`src/rtl/bp_pkg.sv`:
```
// Shared constants for the branch predictor and its resolver.
// Holds default sizes, the 2-bit counter ceiling and counter state names.
package bp_pkg;

    localparam int DEF_DEPTH = 4;
    localparam int DEF_CNT_W = 16;

    // Ceiling of the predictor's 2-bit saturating counter.
    localparam logic [1:0] SAT_MAX = 2'b11;

    typedef enum logic [1:0] {
        STRONG_NT = 2'b00,
        WEAK_NT   = 2'b01,
        WEAK_T    = 2'b10,
        STRONG_T  = 2'b11
    } ctr_state_e;

endpackage

```
`src/rtl/pred_fifo.sv`:
```
// Generic 1-bit-wide synchronous FIFO holding in-flight predictions.
// Ports: clk, rst_n (sync, active-low), i_push/i_din, i_pop, i_clear,
//        o_dout (head entry), o_full, o_empty, o_count (occupancy).
module pred_fifo
    import bp_pkg::*;
#(
    parameter int DEPTH = DEF_DEPTH,
    localparam int AW = $clog2(DEPTH),
    localparam int CW = AW + 1
) (
    input  logic          clk,
    input  logic          rst_n,
    input  logic          i_push,
    input  logic          i_din,
    input  logic          i_pop,
    input  logic          i_clear,
    output logic          o_dout,
    output logic          o_full,
    output logic          o_empty,
    output logic [CW-1:0] o_count
);

    logic [DEPTH-1:0] r_mem;
    logic [AW-1:0]    r_head;
    logic [AW-1:0]    r_tail;
    logic [CW-1:0]    r_count;

    logic w_push;
    logic w_pop;

    assign o_full  = (r_count == CW'(DEPTH));
    assign o_empty = (r_count == '0);
    assign o_count = r_count;
    assign o_dout  = r_mem[r_head];

    assign w_push = i_push && !o_full;
    assign w_pop  = i_pop && !o_empty;

    // Occupancy is its own counter so full/empty never alias when
    // the pointers meet; pointers wrap naturally at DEPTH.
    always_ff @(posedge clk) begin
        if (!rst_n || i_clear) begin
            r_head  <= '0;
            r_tail  <= '0;
            r_count <= '0;
        end else begin
            if (w_push) begin
                r_mem[r_tail] <= i_din;
                r_tail        <= r_tail + 1'b1;
            end
            if (w_pop) begin
                r_head <= r_head + 1'b1;
            end
            r_count <= r_count + CW'(w_push) - CW'(w_pop);
        end
    end

endmodule

```
`src/rtl/branch_resolver.sv`:
```
// Resolves queued branch predictions against execute outcomes and
// drives the predictor update, the mispredict/flush pulse and stats.
// Ports: clk, rst_n (sync, active-low); pred_valid/pred_taken/pred_ready
//        from the predictor; res_valid/res_taken from execute;
//        upd_result/upd_taken to the predictor; mispredict, flush,
//        outstanding, underflow_err, branch_cnt, miss_cnt.
module branch_resolver
    import bp_pkg::*;
#(
    parameter int DEPTH = DEF_DEPTH,
    parameter int CNT_W = DEF_CNT_W,
    localparam int OW = $clog2(DEPTH) + 1
) (
    input  logic             clk,
    input  logic             rst_n,
    input  logic             pred_valid,
    input  logic             pred_taken,
    output logic             pred_ready,
    input  logic             res_valid,
    input  logic             res_taken,
    output logic             upd_result,
    output logic             upd_taken,
    output logic             mispredict,
    output logic             flush,
    output logic [OW-1:0]    outstanding,
    output logic             underflow_err,
    output logic [CNT_W-1:0] branch_cnt,
    output logic [CNT_W-1:0] miss_cnt
);

    logic w_head;
    logic w_full;
    logic w_empty;
    logic w_push;
    logic w_fire;
    logic w_miss;
    logic w_uflow;

    logic             r_upd_result;
    logic             r_upd_taken;
    logic             r_miss;
    logic             r_uflow;
    logic [CNT_W-1:0] r_branch_cnt;
    logic [CNT_W-1:0] r_miss_cnt;

    assign pred_ready = !w_full;
    assign w_push     = pred_valid && pred_ready;

    assign w_fire  = res_valid && !w_empty;
    assign w_miss  = w_fire && (res_taken != w_head);
    assign w_uflow = res_valid && w_empty;

    // A mispredict squashes every younger entry, including one being
    // pushed this very cycle: those predictions are wrong-path.
    pred_fifo #(
        .DEPTH (DEPTH)
    ) u_fifo (
        .clk     (clk),
        .rst_n   (rst_n),
        .i_push  (w_push),
        .i_din   (pred_taken),
        .i_pop   (w_fire),
        .i_clear (w_miss),
        .o_dout  (w_head),
        .o_full  (w_full),
        .o_empty (w_empty),
        .o_count (outstanding)
    );

    always_ff @(posedge clk) begin
        if (!rst_n) begin
            r_upd_result <= 1'b0;
            r_upd_taken  <= 1'b0;
            r_miss       <= 1'b0;
            r_uflow      <= 1'b0;
            r_branch_cnt <= '0;
            r_miss_cnt   <= '0;
        end else begin
            r_upd_result <= w_fire;
            r_upd_taken  <= w_fire && res_taken;
            r_miss       <= w_miss;
            if (w_uflow) begin
                r_uflow <= 1'b1;
            end
            if (w_fire && (r_branch_cnt != '1)) begin
                r_branch_cnt <= r_branch_cnt + 1'b1;
            end
            if (w_miss && (r_miss_cnt != '1)) begin
                r_miss_cnt <= r_miss_cnt + 1'b1;
            end
        end
    end

    assign upd_result    = r_upd_result;
    assign upd_taken     = r_upd_taken;
    assign mispredict    = r_miss;
    assign flush         = r_miss;
    assign underflow_err = r_uflow;
    assign branch_cnt    = r_branch_cnt;
    assign miss_cnt      = r_miss_cnt;

endmodule

```
`config.mk`:
```
export PLATFORM = asap7
export DESIGN_NAME = branch_resolver
export DESIGN_NICKNAME = d
export VERILOG_FILES = /design/src/rtl/bp_pkg.sv /design/src/rtl/pred_fifo.sv /design/src/rtl/branch_resolver.sv
export SDC_FILE = /design/constraint.sdc
export NUM_CORES = 1
export LEC_CHECK = 0
export BUFFER_PORTS_ARGS = -buffer_cell BUFx2_ASAP7_75t_R
export CAP_MARGIN = 20
export CORE_AREA = 1.5 1.5 12.3 12.5
export CORNER = TC
export DETAILED_ROUTE_END_ITERATION = 6
export DIE_AREA = 0 0 13.8 14
export PLACE_DENSITY = 0.47
export SLEW_MARGIN = 20
export SYNTH_ARGS = -nofsm -noshare
export SYNTH_HDL_FRONTEND = slang
export SYNTH_SLANG_ARGS = --single-unit
```
`constraint.sdc`:
```
# times in ps, capacitances in fF
create_clock -name clk -period 367 [get_ports clk]
set_clock_uncertainty 15 [all_clocks]
set_input_delay 110.1 -clock clk [delete_from_list [all_inputs] [get_ports clk]]
set_output_delay 110.1 -clock clk [all_outputs]
set_load 5 [all_outputs]
```
* Word level (Yosys, flattened, before mapping) *
Index checks and enable logic that the tools add are counted.

storage, ports and cells
  bits in registers = 47
  latch bits = 0
  RAM bits = 0
  ROM bits = 0
  word-level logic and storage cells = 45
  memories kept = 0

cells by class
  $add $sub $neg = 6
  multiply operators = 0
  div/mod/pow operators = 0
  $lt $le $gt $ge = 3
  equality and inequality tests = 4
  shift-type cells = 0
  multiplexer cells = 5
  bitwise gates (word level) = 1
  reductions and logical operators = 16

operator list
  operator                 number
  $add A16 B1 Y16 const B  2
  $ne A16 B16 Y1 const B   2
  $logic_and A1 B1 Y1      10
  $lt A2 B3 Y1 const B     2
  $add A2 B1 Y2 const B    2
  $bwmux W4                1
  $add A3 B1 Y3            1
  $eq A3 B3 Y1 const B     1
  $logic_not A1 Y1         3
  $logic_not A3 Y1         1
  $sub A3 B1 Y3            1
  $bmux W1 S2              1
  $demux W1 S2             1
  $ge A2 B1 Y1 const B     1
  $mux W1                  2
  $reduce_and A2 Y1        1
  $logic_or A1 B1 Y1       1
  $ne A1 B1 Y1             1
  $not A1 Y1               1

* Depth between registers and ports, before layout *
Gate-level depths: netlist (run 1).

  depth after elaboration = 7
  gate-level depth with buffers = 8
  gate-level depth less buffers = 6

* By module *
From an unflattened synthesis (run 1), not the netlist that was laid out.

unflattened totals
  cells, all modules = 280
  area total of the unflattened synthesis = 34.759 µm²

by module, submodules not included
  module           instances  cells each  area each (µm²)  seq. area each (µm²)
  branch_resolver  1          202         25.136           10.498
  pred_fifo        1          78          9.623            3.208

* Worst setup path before layout (run 1) *
Ideal clock, no wire load.

  path type = flip-flop to flip-flop
  start = register r_miss_cnt[0] (netlist: miss_cnt[0])
  end = register r_miss_cnt[6] (netlist: miss_cnt[6])
  setup time = 20.2 ps
  arrival time = 297.0 ps
  required time = 331.8 ps
  setup slack = 34.8 ps
  cell stages (with the launch flop) = 8
  path buffers = 1
  period minus slack after synthesis = 332.2 ps
  cell sequence = DFFHQNx1 > OR4x1 > OR5x1 > OAI21x1 > NOR3x2 > BUFx12f > NAND2x1 > AND3x2

on the way
  word-level cells in the longest chain between the ends = 2
  elaborated cells between the ends (all ways) = 3
  classes of those cells = 1 x add/sub; 1 x eq/ne; 1 x reduce/logical

ends and longest elaborated chain
  item                                                                     RTL line               RTL
  from (decl)                                                              branch_resolver.sv:44  logic [CNT_W-1:0] r_miss_cnt;
  from (signal assigned)                                                   branch_resolver.sv:89  r_miss_cnt <= r_miss_cnt + 1'b1;
  parallel branches: the longest is 2 deep, another holds $add A16 B1 Y16  -

Several ways; the timed one is not identified.
A chain may end at the register's enable or synchronous reset.

* Worst setup path in the final report (run 1) *
  start = register u_fifo.r_count[0] (netlist: u_fifo.o_count[0])
  end = output port pred_ready

on the way
  word-level cells in the longest chain between the ends = 2

ends and longest elaborated chain
  item                    RTL line               RTL
  from (decl)             pred_fifo.sv:26        logic [CW-1:0] r_count;
  from (signal assigned)  pred_fifo.sv:54        r_count <= r_count + CW'(w_push) - CW'(w_pop);
  $eq A3 B3 Y1            pred_fifo.sv:31        assign o_full = (r_count == CW'(DEPTH));
  $logic_not A1 Y1        branch_resolver.sv:46  assign pred_ready = !w_full;
  to (decl)               branch_resolver.sv:18  output logic pred_ready,

Every way passes these cells.

==> results of run 1 <==
-- state kept, by name, indices dropped and copies added, names as in the netlist --
register        count
upd_taken           1
underflow_err       1
u_fifo.r_tail       2
upd_result          1
branch_cnt         16
miss_cnt           16
u_fifo.o_count      3
u_fifo.r_head       2
flush               1
u_fifo.r_mem        4
-- final cells by class --
type,instances,area [sq um],share of cell area [%]
sequential,47,13.7,33.8
tap,80,2.33,5.76
timing repair buffer,56,4.23,10.4
clock inverter,2,0.175,0.432
inverter,47,2.07,5.11
clock buffer,6,0.714,1.76
multi-input combinational,167,17.3,42.7
-- where the power goes --
| group | internal [uW] | total, uW | switching [uW] |
|---|---|---|---|
| sequential | 165 | 171 | 6.57 |
| combinational | 24.7 | 56.1 | 31.4 |
| clock | 39.1 | 92.0 | 52.9 |
-- path summary, 6_finish.rpt --
kind | start | to | slack [ps] | cells past startpoint
max reg2reg | miss_cnt[2] | miss_cnt[9] | 25 | 6
min | miss_cnt[15] | miss_cnt[15] | 40 | 1
min reg2reg | miss_cnt[15] | miss_cnt[15] | 40 | 1
max | u_fifo.o_count[0] | pred_ready | 16 | 4
-- placed cells by master (no fill, tap or decap), drive strengths merged, types with 9 or more instances in the layout --
cell and count:
AND2 9, OR2 9, OR4 10, INV 49
DFFHQN 47, OA211 9, OR3 19, NAND2 17
AND4 9, AO21 13, AND3 24, BUF 62
OAI21 9
-- cell families (layout without fill, tap and decap cells) --
group	after synthesis	in the layout	synth area share [%]
simple gates	111	111	30.7
buf+inv	60	111	9.53
compound gates	48	48	16.0
flops	47	47	40.0
xor+xnor	8	8	3.83
-- stage by stage --
stage	util, %	std cells
floorplan	-	274
global placement	34.1	397
detailed placement	34.1	397
CTS	34.9	405
global route	34.9	405
finish	34.9	405
-- per-layer routing --
layer | GRT usage [%] | vias to the layer above
M1 | - | 1012
M2 | 10.2 | 1269
M3 | 7.84 | 78
M4 | 1.57 | 28
M5 | 1.61 | 0
M6 | 0 | 0
M7 | 0 | -
==> flow_summary.json, run 1 <==
{
  "die_w_um": 13.8,
  "hold-worst-slack_ps": 40.3,
  "hpwl_um": 513,
  "clock-root-buffer": "BUFx4",
  "wirelength_um": 677,
  "grt_max_degree": 24,
  "cp_slowest_stage_delay_ps": 62,
  "overflow": 0,
  "dr.pass1.iters": 3,
  "start_kind": "flop",
  "tns_ps": 0,
  "cp_data_arrival_time_ps": 226,
  "dp_slack_ps": 21.7,
  "p_leak_uw": 0.0376,
  "cts_tree": "done",
  "groute.usage.overall_pct": 4.32,
  "path_class": "reg -> out",
  "grt_setup_unrepaired": "false",
  "grt_pass1_vias": 2295,
  "synth_top_cells_by_count": "47 x DFFHQNx1, 46 x INVx1, 21 x AND3x1, 19 x OR3x1, 17 x NAND2x1",
  "setup_violations": 0,
  "fmax_ghz": 2.85,
  "top_layer_used": "M5",
  "cts_setup_buffers": 0,
  "final_nets": 330,
  "slew_headroom_pct": 76.3,
  "worst_ep_required_time_ps": 242,
  "period_share_pct": 95.6,
  "insertion_delay_ps": 59,
  "htreeDepth": 2,
  "ctsResizeCount": 0,
  "maxSlewViolCount": 0,
  "routedWlPerCell_um": 1.67,
  "power.density_mw_per_mm2": 7890,
  "netlist_top_cells_area": "DFFHQNx1 40%, INVx1 5.9%, AND3x1 5.4%",
  "synth_fp_nets": 280,
  "yosysUniqueCellTypes": 33,
  "routed-wl-m3_um": 308,
  "postSynthRegisterBits": 47,
  "synth_most_common_cell": "DFFHQNx1",
  "end_kind": "output pin",
  "status": "finished clean",
  "finalCriticalPeriod_ps": 351,
  "fp-row-count": 40,
  "path_max_fanout": 7,
  "layout-drive-gt1-share_pct": 33.5,
  "synth_top_area_cell": "DFFHQNx1",
  "finalHoldViolations": 0,
  "numCtsBuffers": 5,
  "cts_buffer_depth": 2,
  "irDropWorstVdd_v": 0.00293,
  "syn_to_final_growth_pct": 18.3,
  "cpLargestDelayFamily": "buffers and inverters",
  "antenna_cells": 0,
  "synthFlopType": "DFFHQNx1",
  "cp_cell_sequence": "BUFx3 > INVx1 > OR3x1 > BUFx2",
  "viasPerCell": 5.89,
  "place_area_sq_um": 39.6,
  "clkTransAtPathRegs_ps": 28,
  "vias": 2387,
  "die_area_sq_um": 193,
  "tightest_slew_ps": 75.9,
  "drtIter0Drc": 35,
  "clock-sinks": 47,
  "critical_path_buf_inv_count": 3,
  "ys_seq_area_share_pct": 40.0,
  "core_area_sq_um": 116,
  "drc": 0,
  "layout_setup_ws_ps": 16.2,
  "grt_pass1_wl_um": 1090,
  "fp.dieH_um": 14,
  "synth_async_sr_flop_share_pct": 0,
  "cpMaxStageDelayCell": "DFFHQNx1",
  "hold_buffers": 0,
  "detail-route-antenna-nets": 0,
  "syn_inst": 274,
  "power_uw": 320,
  "syn_avg_cell_area_sq_um": 0.125,
  "max-cap-violations": 0,
  "start_util_pct": 29.5,
  "wl_m2_um": 309,
  "final_area_sq_um": 40.5,
  "gp_congestion": 0.504,
  "nFillCells": 587,
  "port_buffers": 46,
  "synth.top_cell.area_share_pct": 40.0,
  "yosys_warnings": 1,
  "hold_path_class": "reg -> reg",
  "wl_m4_um": 33,
  "syn-cell-area_sq_um": 34.3,
  "ioPinCount": 47
}
No activity file was read; power rests on OpenSTA's default activity.
==> run 2: changes to the inputs <==
- GPL_ROUTABILITY_DRIVEN: unset -> 0
- SETUP_SLACK_MARGIN: unset -> 20.0
==> flow_summary.json, run 2 (synthesis results as in run 1) <==
{
  "clkTransAtPathRegs_ps": 28,
  "period_share_pct": 91.2,
  "cp_data_arrival_time_ps": 209,
  "vias": 2440,
  "cts_tree": "done",
  "slew_headroom_pct": 77.4,
  "fp-row-count": 40,
  "grt_pass1_vias": 2309,
  "insertion_delay_ps": 60,
  "setup_violations": 0,
  "seq_area_sq_um": 13.7,
  "numCtsBuffers": 5,
  "die_area_sq_um": 193,
  "cpLargestDelayFamily": "buffers and inverters",
  "syn_to_final_growth_pct": 20.9,
  "path_max_fanout": 2,
  "status": "finished clean",
  "path_class": "reg -> out",
  "htreeDepth": 2,
  "hold_path_class": "reg -> reg",
  "tightest_slew_ps": 72.4,
  "end_kind": "output pin",
  "power.density_mw_per_mm2": 7790,
  "finalHoldViolations": 0,
  "worst_ep_required_time_ps": 242,
  "power_uw": 323,
  "fmax_ghz": 2.99,
  "layout-drive-gt1-share_pct": 36.4,
  "cp_slowest_stage_delay_ps": 59,
  "fp.dieH_um": 14,
  "start_util_pct": 29.5,
  "final_nets": 340,
  "start_kind": "flop",
  "wirelength_um": 686,
  "multi_input_area_sq_um": 17.3,
  "ioPinCount": 47,
  "dr.pass1.iters": 3,
  "grt_max_degree": 24,
  "viasPerCell": 5.88,
  "clock-root-buffer": "BUFx4",
  "maxSlewViolCount": 0,
  "hold_buffers": 0,
  "overflow": 0,
  "critical_path_buf_inv_count": 3,
  "p_leak_uw": 0.0395,
  "post-route-util_pct": 35.7,
  "cp_cell_sequence": "BUFx3 > INVx1 > OR3x1 > BUFx2",
  "antenna_cells": 0,
  "hold-worst-slack_ps": 40.2,
  "groute.usage.overall_pct": 4.36,
  "tns_ps": 0,
  "cts_buffer_depth": 2,
  "max-cap-violations": 0,
  "hpwl_um": 513,
  "core_area_sq_um": 116,
  "grt_pass1_wl_um": 1100,
  "drtIter0Drc": 29,
  "routedWlPerCell_um": 1.65,
  "detail-route-antenna-nets": 0,
  "nFillCells": 594,
  "grt_setup_unrepaired": "false",
  "irDropWorstVdd_v": 0.00294,
  "clock-sinks": 47,
  "cpMaxStageDelayCell": "DFFHQNx1",
  "die_w_um": 13.8,
  "finalCriticalPeriod_ps": 335,
  "most-common-layout-cells": "46 x INVx1, 46 x DFFHQNx1, 46 x BUFx2",
  "drc": 0,
  "port_buffers": 46
}
-- run 2: changes by cell type in the layout (fill, tap and decap cells not counted), sizes merged --
cell	delta
BUF	+10
-- run 2: routing by layer --
layer / routed length, um / track usage [%] / vias up
M3: 316 / 8.00 / 74
M2: 310 / 10.2 / 1306
M4: 34 / 1.57 / 28
M6: 0 / 0 / 0
M7: 0 / 0 / -
M5: 24 / 1.61 / 0
M1: - / - / 1032
-- run 2: cell type report --
cell class              instances  share of cell area, %
multi-input cells             167                   41.8
flip-flops and latches         47                   33.1
repair buffers                 66                   12.3
well taps                      80                   5.63
inverters                      47                   5.00
clock buffers                   6                   1.72
clock inverters                 2                  0.422
-- run 2: final timing paths --
check,depth (start not counted),to,startpoint,slack (ps)
min reg2reg,1,miss_cnt[15],miss_cnt[15],40
min,1,miss_cnt[15],miss_cnt[15],40
max,4,pred_ready,u_fifo.o_count[0],32
max reg2reg,6,miss_cnt[7],miss_cnt[2],33
-- run 2: repair_timing --
| item | 4_1_cts | 5_1_grt |
|---|---|---|
| setup endpoints to repair | 1 | 4 |
| gates resized for setup | 1 | 2 |
| pin swaps | 0 | 1 |
| setup buffers | 2 | 8 |
-- run 2: report_power, final --
part / total [uW] / internal [uW] / switching [uW]
Clock: 91.7 / 39.1 / 52.6
Combinational: 60.2 / 27.6 / 32.5
Sequential: 171 / 165 / 6.16
-- run 2: worst reg2reg max path: cells and delay by family (launching register included) --
family	cells	stage delay [ps]
and+or+nand+nor	3	157
AOI/OAI and AO/OA	3	99
DFF	1	61
-- run 2: metrics by stage --
stage | cell area, sq um | std cells | worst slack [ps]
after floorplan | 34.3 | 274 | 34.8
after global placement | 39.6 | 397 | 24.9
after detailed placement | 39.6 | 397 | 21.7
after CTS | 40.7 | 407 | 23.2
after global routing | 41.4 | 415 | 21.5
final | 41.4 | 415 | 32.4
==> run 3: changes to the inputs <==
- ABC_AREA: unset -> 1
- CORE_AREA: 1.5 1.5 12.3 12.5 -> 1.5 1.5 13.5 13.7
- DIE_AREA: 0 0 13.8 14 -> 0 0 15 15.2
- PLACE_DENSITY: 0.47 -> 0.46
==> flow_summary.json, run 3 <==
{
  "drc": 0,
  "hpwl_um": 619,
  "grt_max_degree": 16,
  "synth_top_cells_by_count": "54 x INVx1, 48 x NAND2x1, 47 x DFFHQNx1, 38 x NOR2x1, 35 x AOI21x1",
  "htreeDepth": 2,
  "crit_top_cell": "NAND2x1",
  "layout_setup_ws_ps": 34.6,
  "grt_setup_unrepaired": "false",
  "routedWlPerCell_um": 1.67,
  "yosys_warnings": 1,
  "clkTransAtPathRegs_ps": 29,
  "numCtsBuffers": 5,
  "synth_fp_nets": 349,
  "ys_seq_area_share_pct": 32.7,
  "detail-route-antenna-nets": 0,
  "groute.usage.overall_pct": 4.55,
  "layout-drive-gt1-share_pct": 28.1,
  "vias": 2725,
  "netlist_top_cells_area": "DFFHQNx1 33%, NAND2x1 10%, AOI21x1 9.7%",
  "syn_inst": 343,
  "wl_m2_um": 368,
  "drtIter0Drc": 26,
  "synthFlopType": "DFFHQNx1",
  "fp.dieH_um": 15.2,
  "start_util_pct": 29.5,
  "path_max_fanout": 9,
  "core_area_sq_um": 142,
  "p_switching_uw": 155,
  "cp_data_arrival_time_ps": 364,
  "clock-root-buffer": "BUFx4",
  "grt_pass1_wl_um": 1320,
  "synth_async_sr_flop_share_pct": 0,
  "tns_ps": 0,
  "path_class": "reg -> reg",
  "wirelength_um": 805,
  "postSynthRegisterBits": 47,
  "sw_frac_of_total_pct": 36.8,
  "worst_ep_required_time_ps": 398,
  "status": "finished clean",
  "clock-sinks": 47,
  "most-common-layout-cells": "53 x INVx1, 47 x NAND2x1, 47 x DFFHQNx1",
  "synth.top_cell.area_share_pct": 32.7,
  "hold_path_class": "reg -> reg",
  "wl_m4_um": 63,
  "fp-row-count": 44,
  "mostFrequentLayoutCell": "INVx1",
  "final_nets": 400,
  "nFillCells": 719,
  "slew_headroom_pct": 73.8,
  "ioPinCount": 47,
  "grt_pass1_vias": 2705,
  "finalCriticalPeriod_ps": 332,
  "port_buffers": 46,
  "end_kind": "flop",
  "cts_buffer_depth": 2,
  "intPower_uw": 267,
  "dp_slack_ps": 29.0,
  "power_frac_seq_pct": 45.6,
  "period_share_pct": 90.6,
  "cp_cell_sequence": "NOR2x1 > NAND2x1 > NOR2x1 > AND3x1 > NAND2x1 > OAI21x1 > BUFx6f > NAND2x1 > AOI21x1",
  "fmax_ghz": 3.01,
  "start_kind": "flop",
  "p_leak_uw": 0.0427,
  "cts_tree": "done",
  "tightest_slew_ps": 83.8,
  "combPwrFrac_pct": 31.8,
  "dr.pass1.iters": 3,
  "synth_most_common_cell": "INVx1",
  "viasPerCell": 5.64,
  "antenna_cells": 0,
  "syn_to_final_growth_pct": 16.4,
  "routed-wl-m3_um": 348,
  "finalHoldViolations": 0,
  "die_area_sq_um": 228,
  "die_w_um": 15,
  "synth_top_area_cell": "DFFHQNx1",
  "cp_slowest_stage_delay_ps": 71,
  "maxSlewViolCount": 0,
  "yosysUniqueCellTypes": 30,
  "syn-cell-area_sq_um": 42.0,
  "setup_violations": 0,
  "irDropWorstVdd_v": 0.00201,
  "insertion_delay_ps": 60,
  "cpMaxStageDelayCell": "DFFHQNx1",
  "overflow": 0,
  "clkPwrFrac_pct": 22.6,
  "max-cap-violations": 0,
  "power.density_mw_per_mm2": 8630,
  "syn_avg_cell_area_sq_um": 0.122
}
-- run 3: what timing repair did --
action / CTS / global route
gates resized for setup: 0 / 2
gates cloned: 0 / 0
hold buffers: 0 / 0
setup buffers: 1 / 0
setup endpoints to repair: 1 / 1
-- run 3: worst paths after layout --
path,from,endpoint,slack (ps),cells past startpoint
max reg2reg,branch_cnt[0],branch_cnt[1],35,9
min reg2reg,branch_cnt[15],branch_cnt[15],38,1
min,branch_cnt[15],branch_cnt[15],38,1
max,branch_cnt[0],branch_cnt[1],35,9
-- run 3: critical path: cells and delay by family (launching register included) --
family | cells | cell delay (ps)
DFF | 1 | 71
buffers and inverters | 1 | 34
AOI/OAI and AO/OA | 2 | 48
and+or+nand+nor | 6 | 146
-- run 3: layer usage --
layer | track usage, % | vias to the layer above
M7 | 0 | -
M6 | 0 | 0
M5 | 1.53 | 2
M4 | 2.04 | 21
M3 | 8.03 | 97
M2 | 10.7 | 1435
M1 | - | 1170
-- run 3: power groups by stage --
stage / Clock [uW] / Combinational (uW) / Sequential, uW
2_1_floorplan: 0 / 120 / 194
3_3_place_gp: 0 / 135 / 200
5_1_grt: 103 / 142 / 194
3_5_place_dp: 0 / 135 / 200
6_report: 95.4 / 134 / 192
4_1_cts: 98.4 / 136 / 193
-- run 3: kinds of logic after synthesis --
family / count (synthesis) / synth area share (%)
AO/OA/AOI/OAI: 76 / 21.3
XOR/XNOR: 18 / 6.88
buffers and inverters: 72 / 8.83
flip-flops: 47 / 32.7
AND/OR/NAND/NOR: 130 / 30.3
-- run 3: metrics by stage --
stage	util [%]	total power [uW]	instances	hold WS [ps]	area (sq um)
floorplan	-	314	343	37.0	42.0
global placement	33.6	334	474	38.2	47.8
detailed placement	33.6	335	474	38.9	47.8
CTS	34.3	427	483	38.8	48.8
global route	34.3	440	483	40.1	48.9
finish	34.3	422	483	38.2	48.9
-- run 3: cell type report --
type / instances / area (sq um) / share of cell area [%]
multi-input combinational: 224 / 24.6 / 50.4
sequential: 47 / 13.7 / 28.1
timing repair buffer: 55 / 4.27 / 8.74
inverter: 61 / 2.80 / 5.73
tap: 88 / 2.57 / 5.25
clock buffer: 7 / 0.831 / 1.70
clock inverter: 1 / 0.0729 / 0.149
